===== config.mk =====
export PLATFORM = asap7
export DESIGN_NAME = bus_timer_irq
export DESIGN_NICKNAME = d
export VERILOG_FILES = /design/src/rtl/bus_timer_irq.sv
export SDC_FILE = /design/constraint.sdc
export NUM_CORES = 1
export LEC_CHECK = 0
export BUFFER_PORTS_ARGS = -buffer_cell BUFx2_ASAP7_75t_R
export CAP_MARGIN = 20
export CORE_UTILIZATION = 54
export CORNER = TC
export DETAILED_ROUTE_END_ITERATION = 12
export GPL_ROUTABILITY_DRIVEN = 0
export PLACE_DENSITY_LB_ADDON = 0.2
export SETUP_SLACK_MARGIN = 30.0
export SYNTH_ARGS = -nofsm -noshare
export SYNTH_HDL_FRONTEND = slang
export SYNTH_SLANG_ARGS = --single-unit

===== constraint.sdc =====
# times in ps, capacitances in fF
create_clock -name clk -period 300 [get_ports clk]
set_clock_uncertainty 20 [all_clocks]
set_input_delay 30 -clock clk [delete_from_list [all_inputs] [get_ports clk]]
set_output_delay 30 -clock clk [all_outputs]
set_load 2 [all_outputs]

===== src/rtl/bus_timer_irq.sv =====
// bus_timer_irq
// Memory-mapped 16-bit down-counting timer for the cpu6502 bus. It sits in an
// 8-byte register window next to the SRAM, drives a level interrupt (irq_n)
// and a fixed-length NMI pulse (nmi_n). Read data is purely combinational so
// the top level can mux it into the CPU data_in using 'selected'.
//
// Register map (offset = address[2:0]):
//   0 CTRL      rw   [0]run [1]irq_en [2]auto_reload [3]nmi_sel
//   1 STATUS    w1c  [0]expired
//   2 RELOAD_LO rw
//   3 RELOAD_HI rw   writing also loads count <= {data, RELOAD_LO}
//   4 COUNT_LO  ro
//   5 COUNT_HI  ro
//   6,7         read 0xFF, writes ignored
//
// Bus handshake: a write commits on the clk edge where
// bus_strobe & selected & !read_not_write; reads never change state.
module bus_timer_irq #(
    parameter logic [15:0] BASE_ADDRESS = 16'hFF00,
    parameter logic [7:0]  PRESCALE     = 8'd15,
    parameter logic [3:0]  NMI_PULSE    = 4'd4
) (
    input  logic        clk,
    input  logic        reset,
    input  logic        bus_strobe,
    input  logic [15:0] address,
    input  logic        read_not_write,
    input  logic [7:0]  write_data,
    output logic        selected,
    output logic [7:0]  read_data,
    output logic        irq_n,
    output logic        nmi_n
);

    localparam logic [2:0] OFF_CTRL      = 3'd0;
    localparam logic [2:0] OFF_STATUS    = 3'd1;
    localparam logic [2:0] OFF_RELOAD_LO = 3'd2;
    localparam logic [2:0] OFF_RELOAD_HI = 3'd3;
    localparam logic [2:0] OFF_COUNT_LO  = 3'd4;
    localparam logic [2:0] OFF_COUNT_HI  = 3'd5;

    // Architectural state
    logic        ctrl_run;
    logic        ctrl_irq_en;
    logic        ctrl_auto_reload;
    logic        ctrl_nmi_sel;
    logic        expired;
    logic [15:0] reload;
    logic [15:0] count;
    logic [7:0]  prescaler;
    logic [3:0]  nmi_timer;

    // Decoded bus writes
    logic        wr_en;
    logic        wr_ctrl;
    logic        wr_status;
    logic        wr_reload_lo;
    logic        wr_reload_hi;

    // Timer events
    logic        tick;
    logic        tick_live;
    logic        expire;

    assign selected     = (address[15:3] == BASE_ADDRESS[15:3]);
    assign wr_en        = bus_strobe & selected & ~read_not_write;
    assign wr_ctrl      = wr_en & (address[2:0] == OFF_CTRL);
    assign wr_status    = wr_en & (address[2:0] == OFF_STATUS);
    assign wr_reload_lo = wr_en & (address[2:0] == OFF_RELOAD_LO);
    assign wr_reload_hi = wr_en & (address[2:0] == OFF_RELOAD_HI);

    // A tick is raised when the prescaler wraps. A CPU write to CTRL or
    // RELOAD_HI in the same cycle takes priority, so the tick is dropped and
    // neither the count nor the expiry logic sees it.
    assign tick      = ctrl_run & (prescaler == PRESCALE);
    assign tick_live = tick & ~wr_ctrl & ~wr_reload_hi;
    assign expire    = tick_live & (count == 16'h0000);

    // Prescaler: counts 0..PRESCALE while running, held at 0 while stopped.
    always_ff @(posedge clk or posedge reset) begin
        if (reset) begin
            prescaler <= 8'd0;
        end else if (!ctrl_run) begin
            prescaler <= 8'd0;
        end else if (prescaler == PRESCALE) begin
            prescaler <= 8'd0;
        end else begin
            prescaler <= prescaler + 8'd1;
        end
    end

    // CTRL register; a one-shot expiry stops the timer unless CTRL is being written.
    always_ff @(posedge clk or posedge reset) begin
        if (reset) begin
            ctrl_run         <= 1'b0;
            ctrl_irq_en      <= 1'b0;
            ctrl_auto_reload <= 1'b0;
            ctrl_nmi_sel     <= 1'b0;
        end else if (wr_ctrl) begin
            ctrl_run         <= write_data[0];
            ctrl_irq_en      <= write_data[1];
            ctrl_auto_reload <= write_data[2];
            ctrl_nmi_sel     <= write_data[3];
        end else if (expire && !ctrl_auto_reload) begin
            ctrl_run         <= 1'b0;
        end
    end

    // STATUS.expired: set on expiry, cleared by writing 1; set wins a collision.
    always_ff @(posedge clk or posedge reset) begin
        if (reset) begin
            expired <= 1'b0;
        end else if (expire) begin
            expired <= 1'b1;
        end else if (wr_status && write_data[0]) begin
            expired <= 1'b0;
        end
    end

    // RELOAD register, written a byte at a time.
    always_ff @(posedge clk or posedge reset) begin
        if (reset) begin
            reload <= 16'hFFFF;
        end else begin
            if (wr_reload_lo) begin
                reload[7:0] <= write_data;
            end
            if (wr_reload_hi) begin
                reload[15:8] <= write_data;
            end
        end
    end

    // Down counter: loaded by RELOAD_HI writes, decremented on ticks, and on
    // expiry either reloaded or parked at zero (never wraps below 0).
    always_ff @(posedge clk or posedge reset) begin
        if (reset) begin
            count <= 16'hFFFF;
        end else if (wr_reload_hi) begin
            count <= {write_data, reload[7:0]};
        end else if (tick_live) begin
            if (count != 16'h0000) begin
                count <= count - 16'd1;
            end else if (ctrl_auto_reload) begin
                count <= reload;
            end
        end
    end

    // NMI pulse timer: reloaded on each NMI expiry (extending a live pulse),
    // otherwise runs down to zero.
    always_ff @(posedge clk or posedge reset) begin
        if (reset) begin
            nmi_timer <= 4'd0;
        end else if (expire && ctrl_nmi_sel) begin
            nmi_timer <= NMI_PULSE;
        end else if (nmi_timer != 4'd0) begin
            nmi_timer <= nmi_timer - 4'd1;
        end
    end

    assign irq_n = ~(expired & ctrl_irq_en & ~ctrl_nmi_sel);
    assign nmi_n = (nmi_timer == 4'd0);

    // Combinational read mux; zero whenever the window is not addressed.
    always_comb begin
        read_data = 8'h00;
        if (selected) begin
            case (address[2:0])
                OFF_CTRL:      read_data = {4'b0000, ctrl_nmi_sel, ctrl_auto_reload,
                                            ctrl_irq_en, ctrl_run};
                OFF_STATUS:    read_data = {7'b0000000, expired};
                OFF_RELOAD_LO: read_data = reload[7:0];
                OFF_RELOAD_HI: read_data = reload[15:8];
                OFF_COUNT_LO:  read_data = count[7:0];
                OFF_COUNT_HI:  read_data = count[15:8];
                default:       read_data = 8'hFF;
            endcase
        end
    end

endmodule


==> Word level (Yosys, flattened, before mapping) <==
Index checks and enable logic that the tools add are counted.
{ "word_totals": {"reg_bits": 49, "input_bits": 28, "out_inout_bits": 11} }
{ "classes": {"addsub": 3, "eq_ne": 7, "mux": 14, "bitwise": 17, "reduce_logical": 15} }
{ "op_table": {"columns": ["op", "n"], "rows": [
  ["$mux W16", 4],
  ["$pmux W8 S6", 1],
  ["$mux W8", 3],
  ["$logic_not A16 Y1", 1],
  ["$reduce_bool A16 Y1", 1],
  ["$sub A16 B1 Y16 const B", 1],
  ["$eq A13 B13 Y1 const B", 1],
  ["$and A1 B1 Y1", 12],
  ["$add A8 B1 Y8 const B", 1],
  ["$eq A8 B4 Y1 const B", 1],
  ["$mux W4", 2],
  ["$reduce_bool A2 Y1", 4],
  ["$eq A3 B2 Y1 const B", 2],
  ["$eq A3 B3 Y1 const B", 2],
  ["$not A1 Y1", 5],
  ["$logic_not A4 Y1", 1],
  ["$mux W1", 4],
  ["$reduce_bool A4 Y1", 1],
  ["$sub A4 B1 Y4 const B", 1],
  ["$eq A3 B1 Y1 const B", 1],
  ["$logic_and A1 B1 Y1", 3],
  ["$logic_not A3 Y1", 1],
  ["$reduce_bool A3 Y1", 1],
  ["$reduce_and A2 Y1", 1],
  ["$logic_not A1 Y1", 1]
]} }

==> Logic depth before layout (Yosys ltp) <==
Gate-level depths: netlist of run 1.
{ "depth": {"ltp_word": 11, "depth_mapped": 9} }

==> Worst setup path after synthesis of run 1 <==
Ideal clock, no wire load.
{ "synth_path": {"kind": "reg-to-reg", "from": "register prescaler[0]", "to": "register count[11]", "setup_time_ps": 27.5, "t_arrival_ps": 297.7, "slack_ps": -45.2, "stages_incl_launch_ff": 8, "n_path_buf": 1, "synth_period_minus_slack_ps": 345.2, "cell_sequence": "DFFASRHQNx1 > OR4x2 > OR4x1 > AO31x2 > OAI21x1 > BUFx6f > OAI21x1 > AOI22x1"} }
{ "synth_via": {"elab_chain_len": 6} }
{ "synth_rtl": {"columns": ["item", "line", "source"], "rows": [
  ["start, declared", "50", "logic [7:0] prescaler;"],
  ["start signal, assigned", "88", "prescaler <= prescaler + 8'd1;"],
  ["$eq A8 B4 Y1", "75", "assign tick = ctrl_run & (prescaler == PRESCALE);"],
  ["$and A1 B1 Y1", "75", null],
  ["$and A1 B1 Y1 (2 in series)", "76", "assign tick_live = tick & ~wr_ctrl & ~wr_reload_hi;"],
  ["$reduce_bool A2 Y1 (no source line)", null, null],
  ["$reduce_and A2 Y1 (no source line)", null, null],
  ["end signal, assigned", "140", "count <= {write_data, reload[7:0]};"],
  ["end signal, assigned", "143", "count <= count - 16'd1;"],
  ["end signal, assigned", "145", "count <= reload;"],
  ["end, declared", "49", "logic [15:0] count;"]
]} }
No other way between the ends.
A chain may end at the register's enable or synchronous reset.

==> Worst setup path in the final report of run 1 <==
{ "layout_path": {"from": "register count[2]", "to": "output read_data[2]"} }
{ "layout_via": {"elab_chain_len": 2} }
{ "layout_rtl": {"columns": ["item", "line", "source"], "rows": [
  ["$pmux W8 S6", "169", "case (address[2:0])"],
  ["$mux W8", "168", "if (selected) begin"],
  ["end, declared", "30", "output logic [7:0] read_data,"]
]} }
No other way between the ends.

==> results of run 1 <==
==> cell usage in the layout (no fill, tap or decap), types with 13 or more instances in the layout <==
master / Yosys / layout
AND3x1: 25 / 21
AO21x1: 21 / 21
BUFx2: 10 / 61
BUFx3: 3 / 76
BUFx6f: 3 / 21
DFFASRHQNx1: 49 / 49
INVx1: 35 / 33
NAND2x1: 34 / 30
OA211x2: 13 / 13
OA21x2: 35 / 35
OR3x1: 14 / 13
TIEHIx1: 1 / 49
==> power groups by stage <==
stage / sequential (W) / combinational [W] / clock (W)
after floorplan: 0.000139 / 0.0000225 / 0
after global placement: 0.000139 / 0.0000344 / 0
after detailed placement: 0.000139 / 0.0000347 / 0
after CTS: 0.000133 / 0.0000393 / 0.0000901
after global routing: 0.000133 / 0.0000427 / 0.0000949
final: 0.000133 / 0.0000406 / 0.0000908
==> layer usage <==
layer | GRT usage | share of wire | up-vias
M5 | 0.0277 | 0.033 | 0
M6 | 0 | 0 | 0
M2 | 0.256 | 0.33 | 2297
M7 | 0 | 0 | -
M4 | 0.0274 | 0.13 | 48
M1 | - | - | 1579
M3 | 0.223 | 0.50 | 375
==> stage by stage <==
stage          hold slack, ps  power [W]  setup WS (ps)  std cells
3_5_place_dp             38.7   0.000173          -15.5        548
2_1_floorplan            17.9   0.000161          -43.4        398
4_1_cts                 0.995   0.000263          -20.1        601
5_1_grt                 0.389   0.000271          -29.5        610
6_report                 3.31   0.000265          -23.7        610
3_3_place_gp             38.6   0.000173          -9.49        548
==> path summary, 6_finish.rpt <==
| check | startpoint | end | slack (ps) | cells after the start |
|---|---|---|---|---|
| max in group asynchronous | reset | reload[0]$_DFFE_PP1P_ | 187 | 5 |
| min in group asynchronous | reset | nmi_timer[1]$_DFFE_PP0P_ | 7 | 5 |
| hold / removal | write_data[3] | ctrl_nmi_sel$_DFFE_PP0P_ | 3 | 4 |
| hold reg to reg | expired$_DFFE_PP0P_ | expired$_DFFE_PP0P_ | 39 | 1 |
| setup reg to reg | prescaler[2]$_DFF_PP0_ | count[8]$_DFFE_PP1P_ | -16 | 7 |
| setup / recovery | count[2]$_DFFE_PP1P_ | read_data[2] | -24 | 7 |
==> layout make-up <==
| class | count | share of cell area |
|---|---|---|
| Tap cell | 68 | 0.0303 |
| Sequential cell | 49 | 0.284 |
| Clock buffer | 5 | 0.00557 |
| Clock inverter | 3 | 0.00401 |
| Multi-Input combinational cell | 247 | 0.409 |
| Inverter | 36 | 0.0247 |
| Tie cell | 49 | 0.0327 |
| Timing Repair Buffer | 153 | 0.211 |
==> timing repair <==
item                                    CTS  global route
endpoints found under the setup margin   33            32
cloned                                    2             0
pin swaps                                18            20
endpoints found under the hold margin    78             4
hold buffers                             24             2
setup buffers                            19             7
resized for setup                        25             8
==> state kept, by name (all words and copies together) (netlist names), 4 cells and up <==
| register | count |
|---|---|
| count | 16 |
| nmi_timer | 4 |
| reload | 16 |
| prescaler | 8 |
==> critical path, delay by kind of cell, from the launching register on <==
kind | cells | cell delay [ps]
and+or+nand+nor | 2 | 30
AOI/OAI and AO/OA | 3 | 72
buffers and inverters | 2 | 43
DFF | 1 | 69
==> cells by family (layout without fill, tap and decap cells) <==
kind of cell | after synthesis | count (layout) | synth area share
buf+inv | 53 | 197 | 0.0652
flops | 49 | 49 | 0.388
other cells | 1 | 49 | 0.000915
xor+xnor | 2 | 2 | 0.00671
simple gates | 127 | 127 | 0.256
compound gates | 118 | 118 | 0.283
==> flow_metrics.py, run 1 <==
metrics = {
    "cells_and_area": {
        "antennaDiodeCount": 0,
        "drive_above_1_share": 0.476,
        "nets": 569,
        "seqCellArea_sq_um": 18.6,
        "utilization": 0.764,
        "multi_input_area_sq_um": 26.8,
        "fill_cells": 439,
        "syn_to_final_growth_pct": 37.0,
        "fin_area_sq_um": 65.5,
    },
    "detailed_routing": {
        "m2_length_um": 398,
        "detail-route-antenna-nets": 0,
        "wire_per_inst_um": 1.96,
        "first_pass_iters": 4,
        "drc": 0,
        "vias": 4299,
        "first_iter_violations": 140,
        "finalWirelength_um": 1200,
        "wl_m3_um": 599,
        "viasPerCell": 7.05,
        "wl_m4_um": 158,
    },
    "clocking": {
        "htreeDepth": 2,
        "cts_buffer_depth": 2,
        "clock_latency_ps": 61,
        "numCtsBuffers": 5,
        "cts_tree": "done",
        "cts_sinks": 49,
        "cts_root_buf": "BUFx2",
        "clk_pin_slew_ps": 49,
    },
    "sta": {
        "rsz0062_at_grt": "yes",
        "slew_viol_final": 0,
        "tns_ps": -246,
        "fin_crit_sh": 1.08,
        "setup_violations": 27,
        "fmax_mhz": 3090,
        "hold_viol_final": 0,
        "maxSlewHeadroom": 0.665,
        "setup_ws_ps": -23.7,
        "period_needed_ps": 324,
        "tightest_slew_ps": 107,
    },
    "placement": {
        "placed_cell_area_sq_um": 59.2,
        "portBuffers": 38,
        "dp_hpwl_um": 848,
    },
    "power_and_ir_drop": {
        "p_switching_w": 0.0000913,
        "p_seq_frac": 0.503,
        "swShare": 0.345,
        "ir_drop_mv": 1.69,
        "power_density_nw_per_um2": 4040,
        "p_comb_frac": 0.154,
        "leakagePower_nw": 68.7,
        "p_int_w": 0.000173,
        "clkPwrFrac": 0.343,
    },
    "floorplanning": {
        "start_util": 0.558,
        "dieHeight_um": 11.4,
        "core_sq_um": 85.8,
        "die_x_um": 11.4,
        "rows": 34,
        "io-pin-count": 39,
        "die_area_sq_um": 130,
    },
    "status": {
        "violations": "setup timing",
        "outcome": "finished, violations left",
    },
    "synth": {
        "yosysTopAreaCell": "DFFASRHQNx1",
        "synth.most_common_cell": "DFFASRHQNx1",
        "synth_top_area_share": 0.388,
        "syn_area_per_cell_sq_um": 0.137,
        "ys_ff_latch": 49,
        "synthTopCellsByArea": "DFFASRHQNx1 (39%), OA21x2 (7.5%), NAND2x1 (6.2%)",
        "ys_top_cells_by_count": "DFFASRHQNx1 (49), INVx1 (35), OA21x2 (35), NAND2x1 (34), AND3x1 (25)",
        "synthCells": 350,
        "synth_cell_types": 40,
        "ys_warn_count": 1,
        "yosysSeqAreaShare": 0.388,
        "synth_area_sq_um": 47.8,
        "synthFlopType": "DFFASRHQNx1",
        "synth-async-reset-ratio": 1.00,
    },
    "min_path": {
        "hold_path_class": "primary input to flip-flop",
    },
    "grt": {
        "grt_max_degree": 50,
        "grtUsageTotal": 0.110,
        "grt_pass1_wl_um": 1880,
        "grt.overflow.total": 0,
        "grt_pass1_vias": 3901,
    },
    "setup_path": {
        "slowest_delay_ps": 69,
        "cp_max_fo": 2,
        "worstPathArrival_ps": 274,
        "path_class": "flip-flop to output port",
        "cp-end-kind": "output port",
        "path_cells": "BUFx3, NOR2x1, AO21x1, AND3x1, AO21x1, OA21x2, BUFx3",
        "worstSetupStartpointType": "flip-flop",
        "worst_path_max_delay_cell": "DFFASRHQNx1",
        "required_ps": 250,
    },
    "job": {
        "max_cap_viol_count": 0,
    },
}
No activity file was read; power rests on OpenSTA's default activity.
==> run 2, diff against run 1 <==
ABC_AREA = 1   (was default)
CORE_UTILIZATION = 55   (was 54)
clock period = 400 ps   (was 300 ps; I/O delays follow)
==> run 2 against run 1 <==
Net effect: flip-flop and latch count unchanged; critical path type is now flip-flop to flip-flop; via count decreased by 6.8%; the run now ends clean; largest power group unchanged; total power decreased by 20%; clock-buffer cell count increased by 1; register-to-register slack improved by 53 ps; wire length decreased by 7.3%; critical path depth increased by 2.
==> flow_metrics.py, run 2 <==
metrics = {
    "sta": {
        "tns_ps": 0,
        "maxSlewHeadroom": 0.512,
        "hold_viol_final": 0,
        "rsz0062_at_grt": "no",
        "fin_crit_sh": 0.906,
        "period_needed_ps": 362,
        "fmax_mhz": 2760,
        "setup_violations": 0,
        "slew_viol_final": 0,
        "tightest_slew_ps": 156,
    },
    "cells_and_area": {
        "syn_to_final_growth_pct": 18.2,
        "utilization": 0.659,
        "fill_cells": 526,
        "layout_common_cells": "INVx1 (63), BUFx2 (63), NAND2x1 (56), DFFASRHQNx1 (49), TIEHIx1 (49)",
        "nets": 559,
        "antennaDiodeCount": 0,
        "drive_above_1_share": 0.269,
        "stdcell_count": 604,
        "reg.largest.list": "count (16), reload (16), prescaler (8)",
    },
    "placement": {
        "portBuffers": 38,
        "dp_hpwl_um": 879,
        "dpl.cell_count": 572,
    },
    "setup_path": {
        "worstPathArrival_ps": 388,
        "worstSetupStartpointType": "flip-flop",
        "r2r_start": "count[1]$_DFFE_PP1P_",
        "reg2reg_slack_ps": 38,
        "cp_max_fo": 7,
        "r2r-end": "count[0]$_DFFE_PP1P_",
        "cp-end-kind": "flip-flop",
        "critPathLaunch": "count[1]$_DFFE_PP1P_",
        "required_ps": 425,
        "reg2reg_depth": 9,
        "path_class": "flip-flop to flip-flop",
    },
    "detailed_routing": {
        "viasPerCell": 6.63,
        "wl_m4_um": 138,
        "vias": 4005,
        "drc": 0,
        "first_pass_iters": 4,
        "wire_per_inst_um": 1.84,
        "wl_m3_um": 551,
        "first_iter_violations": 109,
        "m2_length_um": 394,
        "finalWirelength_um": 1110,
        "detail-route-antenna-nets": 0,
    },
    "grt": {
        "grt_pass1_vias": 3720,
        "use_m2": 0.244,
        "grt.overflow.total": 0,
        "grt_max_degree": 36,
        "grtUsagem4": 0.0300,
        "grt_pass1_wl_um": 1810,
        "grtUsageTotal": 0.102,
        "grtUsagem3": 0.208,
        "grt-busiest-layer": "M2",
    },
    "synth": {
        "synth_cell_types": 33,
        "syn_area_per_cell_sq_um": 0.128,
        "synth-async-reset-ratio": 1.00,
        "ys_top_cells_by_count": "INVx1 (65), NAND2x1 (56), DFFASRHQNx1 (49), NOR2x1 (38), OAI21x1 (37)",
        "yosysTopAreaCell": "DFFASRHQNx1",
        "yosysSeqAreaShare": 0.351,
        "synth_top_area_share": 0.351,
        "synthCells": 413,
        "synthFlopType": "DFFASRHQNx1",
        "synth_area_sq_um": 53.0,
        "synth.most_common_cell": "INVx1",
        "ys_ff_latch": 49,
        "ys_warn_count": 1,
        "synthTopCellsByArea": "DFFASRHQNx1 (35%), NAND2x1 (9.2%), OAI21x1 (8.1%)",
    },
    "clocking": {
        "clock_latency_ps": 61,
        "cts_buffer_depth": 2,
        "htreeDepth": 2,
        "cts_root_buf": "BUFx2",
        "numCtsBuffers": 5,
        "cts_sinks": 49,
        "cts_tree": "done",
        "clk_pin_slew_ps": 50,
    },
    "floorplanning": {
        "io-pin-count": 39,
        "rows": 36,
        "core_sq_um": 95.0,
        "die_x_um": 11.8,
        "die_area_sq_um": 140,
        "start_util": 0.558,
        "dieHeight_um": 11.8,
    },
    "power_and_ir_drop": {
        "power_density_nw_per_um2": 3360,
        "ir_drop_mv": 1.75,
        "leakagePower_nw": 52.4,
    },
    "job": {
        "max_cap_viol_count": 0,
    },
    "status": {
        "outcome": "completed",
    },
    "min_path": {
        "hold_path_class": "primary input to async pin",
    },
}
-- run 2: cell count changes in the layout (fill, tap and decap cells not counted), sizes merged, moves of 6 or more --
cell   before  now
OAI21      12   37
NAND2      35   64
AND4       11    1
NOR2        8   44
OR4         7    1
OR3        14    4
AND2       14    8
BUF       158   77
OA21       35   20
OA211      13    1
XOR2        2   10
AO21       21   30
AO221       2    9
INV        39   73
-- run 2: critical path: stages (launching register included) --
cell	delay, ps
DFFASRHQNx1	87
NAND2x2	25
NOR2x1	25
NAND2x2	25
NOR3x1	24
NAND3x1	37
NAND2x1	44
NAND2x1	28
OAI21x1	17
OAI21x1	14
-- run 2: cell type report --
type | instances | area, sq um | area share
multi-input combinational | 284 | 30.4 | 0.485
sequential | 49 | 18.6 | 0.297
timing repair buffer | 71 | 5.42 | 0.0866
inverter | 71 | 3.27 | 0.0522
tie | 49 | 2.14 | 0.0342
tap | 72 | 2.10 | 0.0335
clock buffer | 6 | 0.539 | 0.00861
clock inverter | 2 | 0.219 | 0.00349
-- run 2: routing by layer --
layer	vias to the layer above	part of all wire
M1	1533	-
M2	2171	0.36
M3	277	0.50
M4	24	0.12
M5	0	0.022
M6	0	0
M7	-	0
-- run 2: timing repair --
action	4_1_cts	5_1_grt
endpoints found under the hold margin	40	0
setup endpoints to repair	2	15
resized for setup	1	1
setup buffers	0	4
hold buffers	20	0
pin swaps	0	1
-- run 2: through the flow --
stage / hold slack, ps / instance area (sq um) / setup slack (ps) / power, W
final: 6.53 / 62.6 / 37.6 / 0.000211
after CTS: 6.88 / 62.2 / 36.2 / 0.000211
after floorplan: 27.2 / 55.1 / 46.4 / 0.000124
after global placement: 42.2 / 60.0 / 35.2 / 0.000134
after detailed placement: 42.1 / 60.0 / 32.4 / 0.000135
after global routing: 6.20 / 62.6 / 29.2 / 0.000216
-- run 2: how the worst max path moves through the flow --
| stage | to | slack (ps) | depth (start not counted) |
|---|---|---|---|
| final | count[0]$_DFFE_PP1P_ | 38 | 9 |
| after global routing | count[0]$_DFFE_PP1P_ | 29 | 9 |
| after CTS | count[3]$_DFFE_PP1P_ | 36 | 9 |
| after detailed placement | nmi_timer[2]$_DFFE_PP0P_ | 32 | 13 |
| after global placement | nmi_timer[2]$_DFFE_PP0P_ | 35 | 13 |
| after floorplan | count[15]$_DFFE_PP1P_ | 46 | 10 |
-- run 2: power by group --
part | switching (W) | internal (W) | total [W]
combinational | 0.0000193 | 0.0000120 | 0.0000313
clock | 0.0000519 | 0.0000248 | 0.0000767
sequential | 0.0000000355 | 0.000103 | 0.000103
-- run 2: logic make-up (layout without fill, tap and decap cells) --
| group | after synthesis | after routing | synth area share |
|---|---|---|---|
| AND/OR/NAND/NOR | 156 | 156 | 0.291 |
| AO/OA/AOI/OAI | 117 | 117 | 0.247 |
| buffers and inverters | 79 | 150 | 0.0765 |
| flip-flops | 49 | 49 | 0.351 |
| XOR/XNOR | 11 | 11 | 0.0333 |
| other | 1 | 49 | 0.000826 |
==> run 3, diff against run 2 <==
clock period = 440 ps   (was 400 ps; I/O delays follow)
==> run 3 against run 2 <==
Net effect: largest cell class unchanged; final cell count fell by 2.0%; largest power group unchanged; highest routed layer unchanged; worst setup slack improved by 13 ps; combinational power fell by 14%; design area fell by 2.0%; sequential power fell by 9%; flip-flop and latch count did not move.
==> flow_metrics.py, run 3 (synthesis results as in run 2) <==
metrics = {
    "clocking": {
        "post-cts-setup-buffers": 0,
        "htreeDepth": 2,
        "cts_tree": "done",
        "cts_root_buf": "BUFx2",
        "clk_pin_slew_ps": 46,
        "clock_latency_ps": 59,
        "cts_buffer_depth": 2,
        "numCtsBuffers": 5,
        "cts_sinks": 49,
    },
    "floorplanning": {
        "core_sq_um": 95.0,
        "start_util": 0.558,
        "io-pin-count": 39,
        "rows": 36,
        "die_x_um": 11.8,
        "dieHeight_um": 11.8,
        "die_area_sq_um": 140,
    },
    "setup_path": {
        "worstPathArrival_ps": 412,
        "required_ps": 463,
        "worstSetupStartpointType": "flip-flop",
        "path_cells": "NAND2x2, NOR2x1, NAND2x2, NOR3x1, NAND3x1, NAND2x1, NAND2x1, OAI21x1, OAI21x1",
        "path_class": "flip-flop to flip-flop",
        "slowest_delay_ps": 92,
        "cp_max_fo": 11,
        "cp-end-kind": "flip-flop",
        "cp_num_buf_inv": 0,
        "reg2reg_depth": 9,
        "crit_family": "simple AND/OR/NAND/NOR gates",
        "path_depth": 9,
        "worst_path_max_delay_cell": "DFFASRHQNx1",
    },
    "sta": {
        "maxSlewHeadroom": 0.219,
        "tightest_slew_ps": 250,
        "fmax_mhz": 2570,
        "hold_viol_final": 0,
        "finalHoldWorstSlack_ps": 4.01,
        "slew_viol_final": 0,
        "rsz0062_at_grt": "no",
        "fin_crit_sh": 0.884,
        "period_needed_ps": 389,
        "tns_ps": 0,
        "setup_violations": 0,
    },
    "placement": {
        "dp_hpwl_um": 870,
        "portBuffers": 38,
        "placed_cell_area_sq_um": 59.6,
        "dpl.cell_count": 568,
    },
    "detailed_routing": {
        "first_pass_iters": 3,
        "detail-route-antenna-nets": 0,
        "drc": 0,
        "m2_length_um": 413,
        "first_iter_violations": 72,
        "wire_per_inst_um": 1.82,
        "finalWirelength_um": 1080,
        "wl_m3_um": 516,
        "wl_m4_um": 122,
        "vias": 3896,
        "viasPerCell": 6.58,
    },
    "grt": {
        "grt.overflow.total": 0,
        "grtUsageTotal": 0.0999,
        "grt_max_degree": 44,
        "grt_pass1_vias": 3668,
        "grt_pass1_wl_um": 1780,
    },
    "cells_and_area": {
        "fin_area_sq_um": 61.4,
        "drive_above_1_share": 0.248,
        "layout_common_cells": "INVx1 (64), BUFx2 (60), NAND2x1 (56), DFFASRHQNx1 (49), TIEHIx1 (49)",
        "antennaDiodeCount": 0,
        "syn_to_final_growth_pct": 15.8,
        "reg.largest.list": "count (16), reload (16), prescaler (8)",
        "fill_cells": 554,
        "nets": 547,
        "layout.cells.most_common": "INVx1",
        "stdcell_count": 592,
    },
    "power_and_ir_drop": {
        "leakagePower_nw": 50.1,
        "p_seq_frac": 0.518,
        "p_switching_w": 0.0000608,
        "power_density_nw_per_um2": 2940,
        "p_comb_frac": 0.150,
        "ir_drop_mv": 1.12,
        "p_int_w": 0.000120,
        "swShare": 0.337,
        "clkPwrFrac": 0.333,
    },
    "min_path": {
        "hold_path_class": "primary input to flip-flop",
        "min_path_cells": 3,
    },
    "job": {
        "max_cap_viol_count": 0,
    },
    "status": {
        "outcome": "completed",
    },
}
[run 3: layer usage]
| metal | up-vias | track usage | part of all wire |
|---|---|---|---|
| M3 | 273 | 0.198 | 0.48 |
| M4 | 35 | 0.0241 | 0.11 |
| M2 | 2079 | 0.248 | 0.38 |
| M5 | 0 | 0.0190 | 0.023 |
| M7 | - | 0 | 0 |
| M6 | 0 | 0 | 0 |
| M1 | 1509 | - | - |
[run 3: final timing paths]
path                                         from                endpoint  slack [ps]
max                          count[0]$_DFFE_PP1P_    count[5]$_DFFE_PP1P_          51
min                                 write_data[0]   reload[0]$_DFFE_PP1P_           4
max reg2reg                  count[0]$_DFFE_PP1P_    count[5]$_DFFE_PP1P_          51
min reg2reg                reload[12]$_DFFE_PP1P_  reload[12]$_DFFE_PP1P_          40
max in group asynchronous                   reset     expired$_DFFE_PP0P_         273
min in group asynchronous                   reset  prescaler[7]$_DFF_PP0_           6
[run 3: stage by stage]
step                utilization  power, W  setup WS (ps)
floorplan                     -  0.000113           86.4
global placement          0.627  0.000122           62.5
detailed placement        0.627  0.000122           53.2
global route              0.646  0.000187           35.9
finish                    0.646  0.000180           50.9
CTS                       0.644  0.000181           52.5
[run 3: final cells by class]
class / count / area [sq um] / area share
Clock buffer: 6 / 0.437 / 0.00713
Tie cell: 49 / 2.14 / 0.0349
Timing Repair Buffer: 59 / 4.37 / 0.0713
Sequential cell: 49 / 18.6 / 0.303
Tap cell: 72 / 2.10 / 0.0342
Clock inverter: 2 / 0.175 / 0.00285
Inverter: 71 / 3.25 / 0.0530
Multi-Input combinational cell: 284 / 30.3 / 0.494
[run 3: tightest hold or removal path: cells and delay by family]
| family | cells | cell delay [ps] |
|---|---|---|
| AO/OA/AOI/OAI | 1 | 25 |
| buffers and inverters | 2 | 37 |
[run 3: what timing repair did]
item	in CTS	in global routing
hold buffers	14	2
endpoints found under the hold margin	21	3
resized for setup	0	0
setup endpoints to repair	0	0
[run 3: power by group through the flow]
stage / clock [W] / sequential, W / combinational, W
CTS: 0.0000610 / 0.0000934 / 0.0000265
detailed placement: 0 / 0.0000972 / 0.0000245
floorplan: 0 / 0.0000973 / 0.0000158
global route: 0.0000648 / 0.0000934 / 0.0000286
finish: 0.0000601 / 0.0000934 / 0.0000270
global placement: 0 / 0.0000972 / 0.0000243
